==> src/rtl/countdown_timer_16bits.sv <==
// Loadable down-counter with prescaled decrement, one-cycle Expired pulse,
// held Ring level and optional auto-reload on expiry.
module countdown_timer_16bits #(
   parameter int unsigned WIDTH    = 16,
   parameter int unsigned PRESCALE = 1
) (
   input  logic             Clk,
   input  logic             Clr,
   input  logic             Load,
   input  logic [WIDTH-1:0] LOAD_VALUE,
   input  logic             Start,
   input  logic             Pause,
   input  logic             Ack,
   input  logic             AutoReload,
   output logic [WIDTH-1:0] COUNT,
   output logic             Busy,
   output logic             Expired,
   output logic             Ring
);

   localparam int unsigned PW = (PRESCALE > 1) ? $clog2(PRESCALE) : 1;
   localparam logic [PW-1:0]    PS_MAX = PW'(PRESCALE - 1);
   localparam logic [WIDTH-1:0] ONE    = WIDTH'(1);

   localparam logic [1:0] S_IDLE    = 2'd0;
   localparam logic [1:0] S_RUN     = 2'd1;
   localparam logic [1:0] S_PAUSE   = 2'd2;
   localparam logic [1:0] S_EXPIRED = 2'd3;

   logic [1:0]       state, state_n;
   logic [WIDTH-1:0] count_n;
   logic [WIDTH-1:0] reload, reload_n;
   logic [PW-1:0]    pre, pre_n;
   logic             expired_n;
   logic             ring_n;

   always_comb begin
      state_n   = state;
      count_n   = COUNT;
      reload_n  = reload;
      pre_n     = pre;
      expired_n = 1'b0;
      ring_n    = Ring;

      if (Load) begin
         count_n  = LOAD_VALUE;
         reload_n = LOAD_VALUE;
         pre_n    = '0;
         ring_n   = 1'b0;
         state_n  = S_IDLE;
      end else begin
         case (state)
            S_IDLE: begin
               if (Ack) begin
                  ring_n = 1'b0;
               end else if (Start && !Pause && (COUNT != '0)) begin
                  state_n = S_RUN;
                  pre_n   = '0;
               end
            end
            S_RUN: begin
               // Ack only clears Ring; counting continues, and an expiry on
               // the same edge re-sets Ring below.
               if (Ack) begin
                  ring_n = 1'b0;
               end
               if (!Ack && Pause) begin
                  state_n = S_PAUSE;
               end else if (pre != PS_MAX) begin
                  pre_n = pre + PW'(1);
               end else begin
                  pre_n = '0;
                  if (COUNT > ONE) begin
                     count_n = COUNT - ONE;
                  end else if (COUNT == ONE) begin
                     expired_n = 1'b1;
                     ring_n    = 1'b1;
                     if (AutoReload && (reload != '0)) begin
                        count_n = reload;
                     end else begin
                        count_n = '0;
                        state_n = S_EXPIRED;
                     end
                  end
               end
            end
            S_PAUSE: begin
               if (Ack) begin
                  ring_n = 1'b0;
               end else if (!Pause && Start) begin
                  state_n = S_RUN;
               end
            end
            default: begin
               if (Ack) begin
                  ring_n  = 1'b0;
                  state_n = S_IDLE;
               end
            end
         endcase
      end
   end

   always_ff @(posedge Clk) begin
      if (Clr) begin
         state   <= S_IDLE;
         COUNT   <= '0;
         reload  <= '0;
         pre     <= '0;
         Busy    <= 1'b0;
         Expired <= 1'b0;
         Ring    <= 1'b0;
      end else begin
         state   <= state_n;
         COUNT   <= count_n;
         reload  <= reload_n;
         pre     <= pre_n;
         Busy    <= (state_n == S_RUN);
         Expired <= expired_n;
         Ring    <= ring_n;
      end
   end

endmodule

==> config.mk <==
export PLATFORM = asap7
export DESIGN_NAME = countdown_timer_16bits
export DESIGN_NICKNAME = d
export VERILOG_FILES = /design/src/rtl/countdown_timer_16bits.sv
export SDC_FILE = /design/constraint.sdc
export NUM_CORES = 1
export LEC_CHECK = 0
export BUFFER_PORTS_ARGS = -buffer_cell BUFx2_ASAP7_75t_R
export CORE_MARGIN = 1.2
export CORE_UTILIZATION = 57
export CORNER = BC
export DETAILED_ROUTE_END_ITERATION = 8
export HOLD_SLACK_MARGIN = 5.0
export PLACE_DENSITY = 0.84
export REMOVE_ABC_BUFFERS = 1
export SYNTH_ARGS = -nofsm -noshare
export SYNTH_HDL_FRONTEND = slang
export SYNTH_SLANG_ARGS = --single-unit
==> constraint.sdc <==
# times in ps, capacitances in fF
create_clock -name Clk -period 270 [get_ports Clk]
set_input_delay 54 -clock Clk [delete_from_list [all_inputs] [get_ports Clk]]
set_output_delay 54 -clock Clk [all_outputs]
set_load 1 [all_outputs]
### Word-level counts from Yosys, hierarchy flattened

Cells that the tools add are included.

| operators by class | value |
|---|---|
| add/subtract/negate cells | 2 |
| $lt $le $gt $ge | 1 |
| equality and inequality tests | 9 |
| multiplexer cells | 31 |
| bitwise operators | 1 |
| reductions and logical operators | 16 |

Operators by type and width:

| cell | number |
|---|---|
| 2-to-1 mux 16 bit | 7 |
| nonzero test 16 bit | 2 |
| 2-to-1 mux 2 bit | 11 |
| == test 16 x 1 -> 1 bit (second input constant) | 1 |
| > comparator 16 x 1 -> 1 bit (second input constant) | 1 |
| subtractor 16 x 1 -> 16 bit (second input constant) | 1 |
| 2-to-1 mux 1 bit | 11 |
| inequality test 2 bit (second input constant) | 5 |
| AND reduction 4 bit | 2 |
| one-hot mux 2 bit (3 select lines) | 1 |
| OR reduction 6 bit | 1 |
| == test 2 x 1 -> 1 bit (second input constant) | 2 |
| logical AND 1 bit | 4 |
| nonzero test 2 bit | 2 |
| nonzero test 3 bit | 1 |
| == test 2 bit (second input constant) | 1 |
| logical NOT 1 bit | 2 |
| logical NOT 2 bit | 1 |
| one-hot mux 1 bit (2 select lines) | 1 |
| OR reduction 2 bit | 1 |
| adder 1 bit (second input constant) | 1 |
| NOT 1 bit | 1 |

| word-level totals | value |
|---|---|
| register bits after elaboration | 38 |
| bits of input ports | 23 |
| output and inout port bits | 19 |
| logic and storage cells | 67 |

### Depth between registers and ports, before layout

Gate-level depths: netlist of the first run.

| logic depth | value |
|---|---|
| word-level depth | 10 |
| mapped depth | 8 |
| gate-level depth less buffers | 6 |

### Least setup slack after synthesis of the first run

OpenSTA, ideal clock, no wires.

| timing | value |
|---|---|
| kind | register to register |
| start point | reg COUNT[8] |
| end point | reg COUNT[4] |
| setup time | 15.2 ps |
| arrival time | 204.0 ps |
| required time | 254.8 ps |
| setup slack | 50.8 ps |
| cell stages (with the launch flop) | 7 |
| buffers on the path | 0 |
| period minus slack after synthesis | 219.2 ps |
| cell sequence | DFFHQNx1 AND4x2 AND4x2 AO21x2 AND2x6 AO221x1 OA211x2 |

| between the ends | value |
|---|---|
| cells in the longest elaborated chain, start to end | 6 |
| elaborated cells between the ends (all ways) | 9 |
| classes of those cells | 1 x order compare; 1 x eq/ne; 5 x mux; 2 x reduce/logical |

Ends and longest elaborated chain:

| element | RTL line | text |
|---|---|---|
| start: declaration | 15 | `output logic [WIDTH-1:0] COUNT,` |
| start signal: assignment | 115 | `COUNT <= count_n;` |
| > comparator 16 x 1 -> 1 bit | 73 | `if (COUNT > ONE) begin` |
| 2-to-1 mux 16 bit | 73 |  |
| 2-to-1 mux 16 bit | 69 | `end else if (pre != PS_MAX) begin` |
| 2-to-1 mux 16 bit | 67 | `if (!Ack && Pause) begin` |
| 2-to-1 mux 16 bit | 52 | `case (state)` |
| 2-to-1 mux 16 bit | 45 | `if (Load) begin` |

Several ways; a longest one is shown, not always the timed one. The select of a mux whose other input is x is not followed.
A chain may end at the register's enable or synchronous reset.

### Worst setup path in the final report of the first run

| timing | value |
|---|---|
| start point | reg COUNT[9] |
| end point | reg COUNT[5] |

Same word-level chain as after synthesis.

==> results of run 1 <==
## routing by layer
metal	vias to the layer above	GRT usage [%]
M1	1055	-
M2	1494	19.8
M3	194	17.4
M4	27	3.87
M5	0	2.47
M6	0	0
M7	-	0
## power breakdown
| group | total [W] | internal (W) | switching, W |
|---|---|---|---|
| clock network | 0.000113 | 0.0000406 | 0.0000720 |
| registers | 0.000238 | 0.000221 | 0.0000173 |
| logic | 0.000166 | 0.0000887 | 0.0000771 |
| total | 0.000517 | 0.000350 | 0.000166 |
## state kept, by name, summed over array words and instances, names as in the netlist
name	flops
Expired	1
reload	16
Ring	1
Busy	1
COUNT	16
state	2
## cell usage after synthesis (3+ instances only)
cell	instances	area, um2
BUFx3	3	0.262
NAND2x1	11	0.962
BUFx2	10	0.729
OR2x2	4	0.350
AND4x2	8	0.933
AND4x1	10	1.02
AND5x1	3	0.350
OA21x2	23	2.35
DFFHQNx1	37	10.8
AND3x1	12	1.05
AOI21x1	12	1.40
AND2x2	10	0.875
INVx1	40	1.75
OR3x1	9	0.787
AOI221x1	4	0.816
OA211x2	11	1.28
AO21x1	16	1.40
NOR2x1	10	0.875
AO32x1	10	1.17
OR3x4	3	0.394
XNOR2x2	9	1.44
## path summary, 6_finish.rpt
kind                                      from         end  slack (ps)
worst max-delay path                  COUNT[9]    COUNT[5]          44
worst min-delay path            LOAD_VALUE[14]  reload[14]          26
worst max register to register        COUNT[9]    COUNT[5]          44
worst min register to register       COUNT[13]   COUNT[13]          50
## stage by stage
stage | std cells | worst slack, ps
after CTS | 367 | 46.2
after floorplan | 259 | 49.5
final | 367 | 43.5
after detailed placement | 359 | 41.2
after global routing | 367 | 39.6
after global placement | 359 | 44.7
## cell type report
| cell class | instances | area (um2) | share of cell area (%) |
|---|---|---|---|
| Clock buffer | 7 | 0.554 | 1.46 |
| Timing Repair Buffer | 46 | 3.43 | 9.02 |
| Multi-Input combinational cell | 182 | 19.8 | 52.2 |
| Clock inverter | 1 | 0.0729 | 0.192 |
| Inverter | 40 | 1.75 | 4.60 |
| Sequential cell | 37 | 10.8 | 28.4 |
| Tap cell | 54 | 1.57 | 4.14 |
## cells by family after synthesis
logic type,count (synthesis)
AO/OA/AOI/OAI,86
AND/OR/NAND/NOR,87
XOR/XNOR,9
buffers and inverters,55
flip-flops,37
## worst max-delay path, delay by kind of cell (launching register included)
| kind | cells | cell delay (ps) |
|---|---|---|
| AO/OA/AOI/OAI | 3 | 85 |
| flip-flops | 1 | 52 |
| AND/OR/NAND/NOR | 3 | 88 |
==> impl_metrics.yaml, run 1 <==
synthesis:
  async_flop_share_pct: 0
  synth_compound_area_share_pct: 29.4
  synth_cell_types: 32
  synth_comb_area_leader: "compound AO/OA/AOI/OAI gates"
  synth_ff_type: "DFFHQNx1"
  ys_ff_latch: 37
  synthAdderAreaFrac_pct: 0
  syn_inst: 274
  synthesis.area_um2: 33.7
  yosys_warnings: 1
  synth-xor-area-share_pct: 4.29
  syn_area_per_cell_um2: 0.123
  synthSimpleGateAreaFrac_pct: 25.3
  seq_area_frac_synth_pct: 32.1
floorplan:
  io_pins: 42
  die_w_um: 10.1
  dieArea_um2: 102
  placementRows: 27
  core-area_um2: 55.5
  initial_core_util_pct: 60.6
  die_h_um: 10.1
placement:
  place_congestion: 0.542
  numPortBuffers: 41
  place_area_um2: 37.4
  hpwlAfterDp_um: 553
sta:
  rsz0062_at_grt: "false"
  slew_violations: 0
  fin_crit_ps: 226
  finalCritPeriodShare_pct: 83.9
  hold_violations: 0
  skew_ps: 4.05
  fin_setup_tns_ps: 0
  relSlewSlack_pct: 65.9
  setup_viol: 0
  worst_pin_slew_ps: 109
  hold-worst-slack_ps: 25.8
  max_freq_mhz: 4420
power:
  vdd_drop_max_uv: 2960
  power.leakage_nw: 23.2
  p_total_w: 0.000517
  power_density_nw_per_um2: 13600
route:
  dr.pass1.iters: 3
  routed_wl_um: 734
  top_layer_used: "M5"
  wl_per_cell_um: 2.00
  vias_per_cell: 7.55
  drt_iter0_markers: 55
  wl_m3_um: 348
  drtAntennaViolNets: 0
  drcViolationCount: 0
  wl_m4_um: 96
  vias: 2770
  wl_m2_um: 267
cts:
  clk_latency_ps: 40
  cts_resized: 0
  cts_tree: "built"
  cts_made_buffers: 5
  postCtsSetupBuffers: 0
  htreeDepth: 2
  cts_sinks: 37
  clk_pin_slew_ps: 25
  cts_buffer_depth: 2
  hold_buffers: 0
  cts-root-buf: "BUFx2"
hold_path:
  worstHoldPathType: "in -> reg"
  hold_depth: 3
final_layout:
  final_common_cell: "BUFx2"
  num_antenna_cells: 0
  num-fill-cells: 329
  fin_nets: 335
  layout_common_cells: "47 x BUFx2, 40 x INVx1, 37 x DFFHQNx1"
  final_cell_area_um2: 38.0
  final_core_util_pct: 68.5
  syn2layout_area_growth_pct: 12.9
  drive_above_1_share_pct: 40.6
grt:
  grt_max_degree: 42
  grt_pass1_wl_um: 1150
  grt_remaining_overflow: 0
  grt_pass1_vias: 2509
  grt_usage_pct: 8.93
worst_setup_path:
  path_class: "reg -> reg"
  r2r_cells: 6
  crit_path_start_kind: "flop"
  worstPathCellList: "AND4x2 -> AND4x2 -> AO21x2 -> NAND2x2 -> OA211x2 -> AO32x1"
  arrival_ps: 267
  cp_common_cell: "AND4x2"
  end_kind: "flop"
  cp_slowest_stage_delay_ps: 52
  slowest_stage: "DFFHQNx1"
  worst_ep_required_time_ps: 310
  cp_max_fo: 8
outcome:
  status: "complete, no violations"
job:
  max-cap-violations: 0
No activity file was read; power rests on OpenSTA's default activity.
==> run 2, diff against run 1 <==
ABC_AREA = 1   (was unset)
CORE_UTILIZATION = 58   (was 57)
PLACE_DENSITY = 0.85   (was 0.84)
clock period = 220 ps   (was 270 ps; I/O delays follow)
==> run 2 against run 1 <==
Register-to-register slack worse by 36 ps. Count of clock-buffer cells in the layout did not move. Power rose by 23%. Utilization is 2.4 points higher. Via count down 0.18%. Flip-flop and latch count is the same. Synthesized cell count increased by 17%. Clock power is 15% higher. Synthesized area is 9.7% higher. Sequential share of layout area fell by 2.8 points. Setup slack got worse by 36 ps. Largest cell class unchanged.
==> impl_metrics.yaml, run 2 <==
worst_setup_path:
  cpLargestDelayFamily: "simple AND/OR/NAND/NOR gates"
  timing.rr.start: "COUNT[5]"
  cp_max_fo: 12
  critPathLaunch: "COUNT[5]"
  end_kind: "flop"
  slowest_stage: "DFFHQNx1"
  path_class: "reg -> reg"
  arrival_ps: 242
  path_buf_inv: 2
  worst_ep_required_time_ps: 249
  worstPathCellList: "NAND2x1 -> NOR2x2 -> NAND2x2 -> INVx2 -> AND2x2 -> OA21x2 -> BUFx3 -> AO21x1 -> AOI21x1"
  cp_slowest_stage_delay_ps: 46
  crit_path_start_kind: "flop"
route:
  wl_m2_um: 260
  dr.pass1.iters: 3
  drcViolationCount: 0
  wl_m3_um: 354
  wl_m4_um: 78
  wl_per_cell_um: 1.69
  routed_wl_um: 720
  drt_iter0_markers: 46
  vias: 2765
  drtAntennaViolNets: 0
  vias_per_cell: 6.49
sta:
  skew_ps: 3.86
  max_freq_mhz: 4700
  hold_violations: 0
  setup_slack_ps: 7.23
  rsz0062_at_grt: "false"
  relSlewSlack_pct: 77.0
  slew_violations: 0
  fin_setup_tns_ps: 0
  worst_pin_slew_ps: 73.5
  finalCritPeriodShare_pct: 96.7
  fin_crit_ps: 213
  setup_viol: 0
cts:
  cts_sinks: 37
  cts_buffer_depth: 2
  cts_resized: 0
  cts_tree: "built"
  clk_latency_ps: 39
  hold_buffers: 0
  cts-root-buf: "BUFx2"
  htreeDepth: 2
  clk_pin_slew_ps: 26
  cts_made_buffers: 5
  postCtsSetupBuffers: 0
power:
  switching_share_pct: 35.0
  comb_power_share_pct: 34.4
  vdd_drop_max_uv: 3480
  internal_power_w: 0.000414
  power_frac_seq_pct: 45.2
  power.leakage_nw: 24.9
  power_density_nw_per_um2: 15100
  p_switching_w: 0.000223
  clkPwrFrac_pct: 20.4
hold_path:
  worstHoldPathType: "in -> reg"
  min_from: "LOAD_VALUE[3]"
outcome:
  status: "complete, no violations"
floorplan:
  die_h_um: 10.4
  initial_core_util_pct: 61.9
  io_pins: 42
  die_w_um: 10.4
  core-area_um2: 59.6
  dieArea_um2: 108
  placementRows: 28
synthesis:
  seq_area_frac_synth_pct: 29.2
  yosys.area.top_type_share_pct: 29.2
  synth_cell_types: 29
  yosysTopAreaCell: "DFFHQNx1"
  syn_inst: 320
  synth.most_common_cell: "INVx1"
  async_flop_share_pct: 0
  synth_top_cells_by_area: "DFFHQNx1 29%, NOR2x1 9.5%, AOI21x1 8.2%, NAND2x1 7.6%, AND2x2 6.9%"
  syn_area_per_cell_um2: 0.115
  ys_ff_latch: 37
  yosys-top-cells-count: "46 x INVx1, 40 x NOR2x1, 37 x DFFHQNx1"
  synth_ff_type: "DFFHQNx1"
  synthesis.area_um2: 36.9
  yosys_warnings: 1
final_layout:
  syn2layout_area_growth_pct: 14.3
  num-fill-cells: 342
  final_common_cell: "BUFx2"
  num_antenna_cells: 0
  final_cell_area_um2: 42.2
  layout_common_cells: "47 x BUFx2, 46 x INVx1, 40 x NOR2x1"
  top_regs: "COUNT (16), reload (16), state (2)"
  fin_nets: 393
  drive_above_1_share_pct: 31.4
placement:
  numPortBuffers: 41
  place_area_um2: 41.6
  place_congestion: 0.574
  hpwlAfterDp_um: 560
  place_ws_ps: 7.67
job:
  max-cap-violations: 0
grt:
  grt_remaining_overflow: 0
  grt_max_degree: 20
  grt_pass1_vias: 2711
  grt_usage_pct: 8.43
  grt_pass1_wl_um: 1190
run 2: through the flow:
stage / total power [W] / cells / hold slack [ps] / utilization (%)
6_report: 0.000637 / 426 / 28.0 / 70.8
5_1_grt: 0.000656 / 426 / 27.9 / 70.8
4_1_cts: 0.000637 / 426 / 28.9 / 70.8
3_5_place_dp: 0.000516 / 419 / 49.3 / 69.9
3_3_place_gp: 0.000513 / 419 / 49.4 / 69.9
2_1_floorplan: 0.000464 / 307 / 38.7 / -
run 2: worst paths after layout:
path	end	slack (ps)	cells past startpoint
max reg2reg	COUNT[7]	7	9
min reg2reg	COUNT[5]	51	2
max	COUNT[7]	7	9
min	COUNT[3]	28	4
run 2: cells by family after synthesis:
logic type,share of synthesized area (%)
AO/OA/AOI/OAI,26.9
flip-flops,29.2
AND/OR/NAND/NOR,32.5
buffers and inverters,9.64
XOR/XNOR,1.74
run 2: metal layers:
metal  share of wire, %  track usage (%)
M2                   36             18.5
M3                   49             17.1
M4                   11             2.44
M5                  3.8             2.64
M6                    0                0
M7                    0                0
run 2: power by group through the flow:
| stage | Sequential (W) | Combinational, W | Clock [W] |
|---|---|---|---|
| after floorplan | 0.000298 | 0.000166 | 0 |
| after global placement | 0.000297 | 0.000216 | 0 |
| after detailed placement | 0.000297 | 0.000219 | 0 |
| after CTS | 0.000288 | 0.000219 | 0.000130 |
| after global routing | 0.000289 | 0.000230 | 0.000137 |
| final | 0.000288 | 0.000219 | 0.000130 |
run 2: cell type report:
cell class | count | area, um2 | area share (%)
Inverter | 50 | 2.29 | 5.42
Timing Repair Buffer | 56 | 4.36 | 10.3
Clock buffer | 7 | 0.554 | 1.31
Multi-Input combinational cell | 220 | 22.6 | 53.5
Sequential cell | 37 | 10.8 | 25.6
Tap cell | 56 | 1.63 | 3.87
run 2: tightest hold or removal path: cells and delay by family:
kind	cells	cell delay [ps]
simple gates	1	13
compound gates	2	13
buf+inv	1	10
==> run 3, diff against run 2 <==
CELL_PAD_IN_SITES_DETAIL_PLACEMENT = 2   (was unset)
CELL_PAD_IN_SITES_GLOBAL_PLACEMENT = 2   (was unset)
CORE_UTILIZATION = 36   (was 58)
PLACE_DENSITY = 0.84   (was 0.85)
==> run 3 against run 2 <==
Final cell count is 4.5% higher. First-iteration DRC count is 11% lower. Power is 1.4% higher. Design area is 1.9% higher. Flip-flop and latch count stayed put. Clock power hardly changed. Sequential share of layout area is 0.47 points lower. Critical endpoint is now COUNT[10].
==> impl_metrics.yaml, run 3 (synthesis results as in run 2) <==
worst_setup_path:
  end_kind: "flop"
  crit_path_start_kind: "flop"
  path_class: "reg -> reg"
  cpLargestDelayFamily: "simple AND/OR/NAND/NOR gates"
  cp_max_fo: 8
  worstPathCellList: "NAND2x2 -> NOR2x2 -> NAND2x2 -> INVx2 -> OAI21x1 -> BUFx3 -> OAI21x1 -> AOI21x1 -> NAND2x1 -> AOI21x1"
  worst_ep_required_time_ps: 249
  arrival_ps: 238
  path_buf_inv: 2
  cp_slowest_stage_delay_ps: 49
  slowest_stage: "DFFHQNx1"
power:
  comb_power_share_pct: 34.7
  vdd_drop_max_uv: 2870
  clkPwrFrac_pct: 20.6
  p_switching_w: 0.000230
  power.leakage_nw: 25.2
  internal_power_w: 0.000416
  power_frac_seq_pct: 44.7
  switching_share_pct: 35.6
  power_density_nw_per_um2: 15000
  p_total_w: 0.000646
placement:
  numPortBuffers: 41
  hpwlAfterDp_um: 719
  place_congestion: 0.560
  place_area_um2: 42.3
sta:
  relSlewSlack_pct: 74.1
  skew_ps: 3.09
  finalCritPeriodShare_pct: 95.0
  hold_violations: 0
  slew_violations: 0
  max_freq_mhz: 4790
  fin_crit_ps: 209
  setup_viol: 0
  fin_setup_tns_ps: 0
  worst_pin_slew_ps: 82.9
  rsz0062_at_grt: "false"
grt:
  grt_usage_pct: 7.27
  grt_pass1_vias: 2903
  grt_pass1_wl_um: 1430
  grt_max_degree: 20
  grt_remaining_overflow: 0
cts:
  cts_tree: "built"
  clk_latency_ps: 39
  hold_buffers: 0
  clk_pin_slew_ps: 25
  cts_made_buffers: 5
  cts_buffer_depth: 2
  htreeDepth: 2
  cts_sinks: 37
  cts-root-buf: "BUFx2"
final_layout:
  num-fill-cells: 685
  num_antenna_cells: 0
  fin_nets: 395
  layout_common_cells: "49 x BUFx2, 46 x INVx1, 40 x NOR2x1"
  regArea_um2: 10.8
  syn2layout_area_growth_pct: 16.5
  top_regs: "COUNT (16), reload (16), state (2)"
  drive_above_1_share_pct: 32.2
  final_core_util_pct: 44.0
  final_common_cell: "BUFx2"
  multi_input_area_um2: 22.6
  final_cell_area_um2: 43.0
floorplan:
  placementRows: 36
  die_h_um: 12.5
  dieArea_um2: 157
  initial_core_util_pct: 37.8
  core-area_um2: 97.6
  io_pins: 42
  die_w_um: 12.5
route:
  wl_m4_um: 54
  wl_per_cell_um: 2.00
  drt_iter0_markers: 41
  dr.pass1.iters: 3
  wl_m3_um: 446
  drtAntennaViolNets: 0
  drcViolationCount: 0
  vias_per_cell: 6.28
  vias: 2795
  wl_m2_um: 366
  routed_wl_um: 890
job:
  max-cap-violations: 0
outcome:
  status: "complete, no violations"
hold_path:
  worstHoldPathType: "in -> reg"
-- run 3: changes by cell type in the layout (fill, tap and decap cells not counted) --
| cell | before | now |
|---|---|---|
| BUFx3 | 14 | 15 |
| BUFx2 | 47 | 49 |
| NAND2x2 | 3 | 4 |
| BUFx4f | 1 | 0 |
| NAND2x1 | 32 | 31 |
| BUFx6f | 1 | 2 |
-- run 3: metrics by stage --
stage / cells / setup slack (ps) / hold slack, ps
floorplan: 307 / -23.1 / 38.7
global placement: 437 / 8.43 / 49.5
detailed placement: 437 / 6.32 / 50.2
CTS: 445 / 6.02 / 27.5
global route: 445 / 1.85 / 26.2
finish: 445 / 11.1 / 29.0
-- run 3: final cells by class --
type	instances	area share, %
multi-input combinational	220	52.6
sequential	37	25.1
timing repair buffer	58	10.7
inverter	50	5.32
tap	72	4.88
clock buffer	8	1.36
-- run 3: routing by layer --
| metal | global-route usage, % | vias to the layer above | part of all wire [%] |
|---|---|---|---|
| M1 | - | 1133 | - |
| M2 | 15.8 | 1545 | 41 |
| M3 | 15.6 | 93 | 50 |
| M4 | 2.05 | 24 | 6.1 |
| M5 | 1.58 | 0 | 2.6 |
| M6 | 0 | 0 | 0 |
| M7 | 0 | - | 0 |
-- run 3: path summary, 6_finish.rpt --
kind / start / endpoint / slack (ps) / depth (start not counted)
hold reg to reg: reload[5] / reload[5] / 51 / 2
setup reg to reg: COUNT[2] / COUNT[10] / 11 / 10
hold / removal: LOAD_VALUE[3] / COUNT[3] / 29 / 4
setup / recovery: COUNT[2] / COUNT[10] / 11 / 10
-- run 3: power groups by stage --
| stage | registers [W] | logic [W] | clock network [W] |
|---|---|---|---|
| 3_5_place_dp | 0.000298 | 0.000225 | 0 |
| 3_3_place_gp | 0.000297 | 0.000222 | 0 |
| 2_1_floorplan | 0.000298 | 0.000166 | 0 |
| 6_report | 0.000288 | 0.000224 | 0.000133 |
| 4_1_cts | 0.000288 | 0.000226 | 0.000137 |
| 5_1_grt | 0.000290 | 0.000236 | 0.000144 |
-- run 3: worst register-to-register path, stage by stage (launching register included) --
cell	delay, ps
DFFHQNx1	49
NAND2x2	22
NOR2x2	16
NAND2x2	15
INVx2	8
OAI21x1	20
BUFx3	26
OAI21x1	14
AOI21x1	12
NAND2x1	9
AOI21x1	9
-- run 3: repair_timing --
action	CTS	global route
resized for setup	0	2
setup buffers	0	0
setup endpoints to repair	0	3
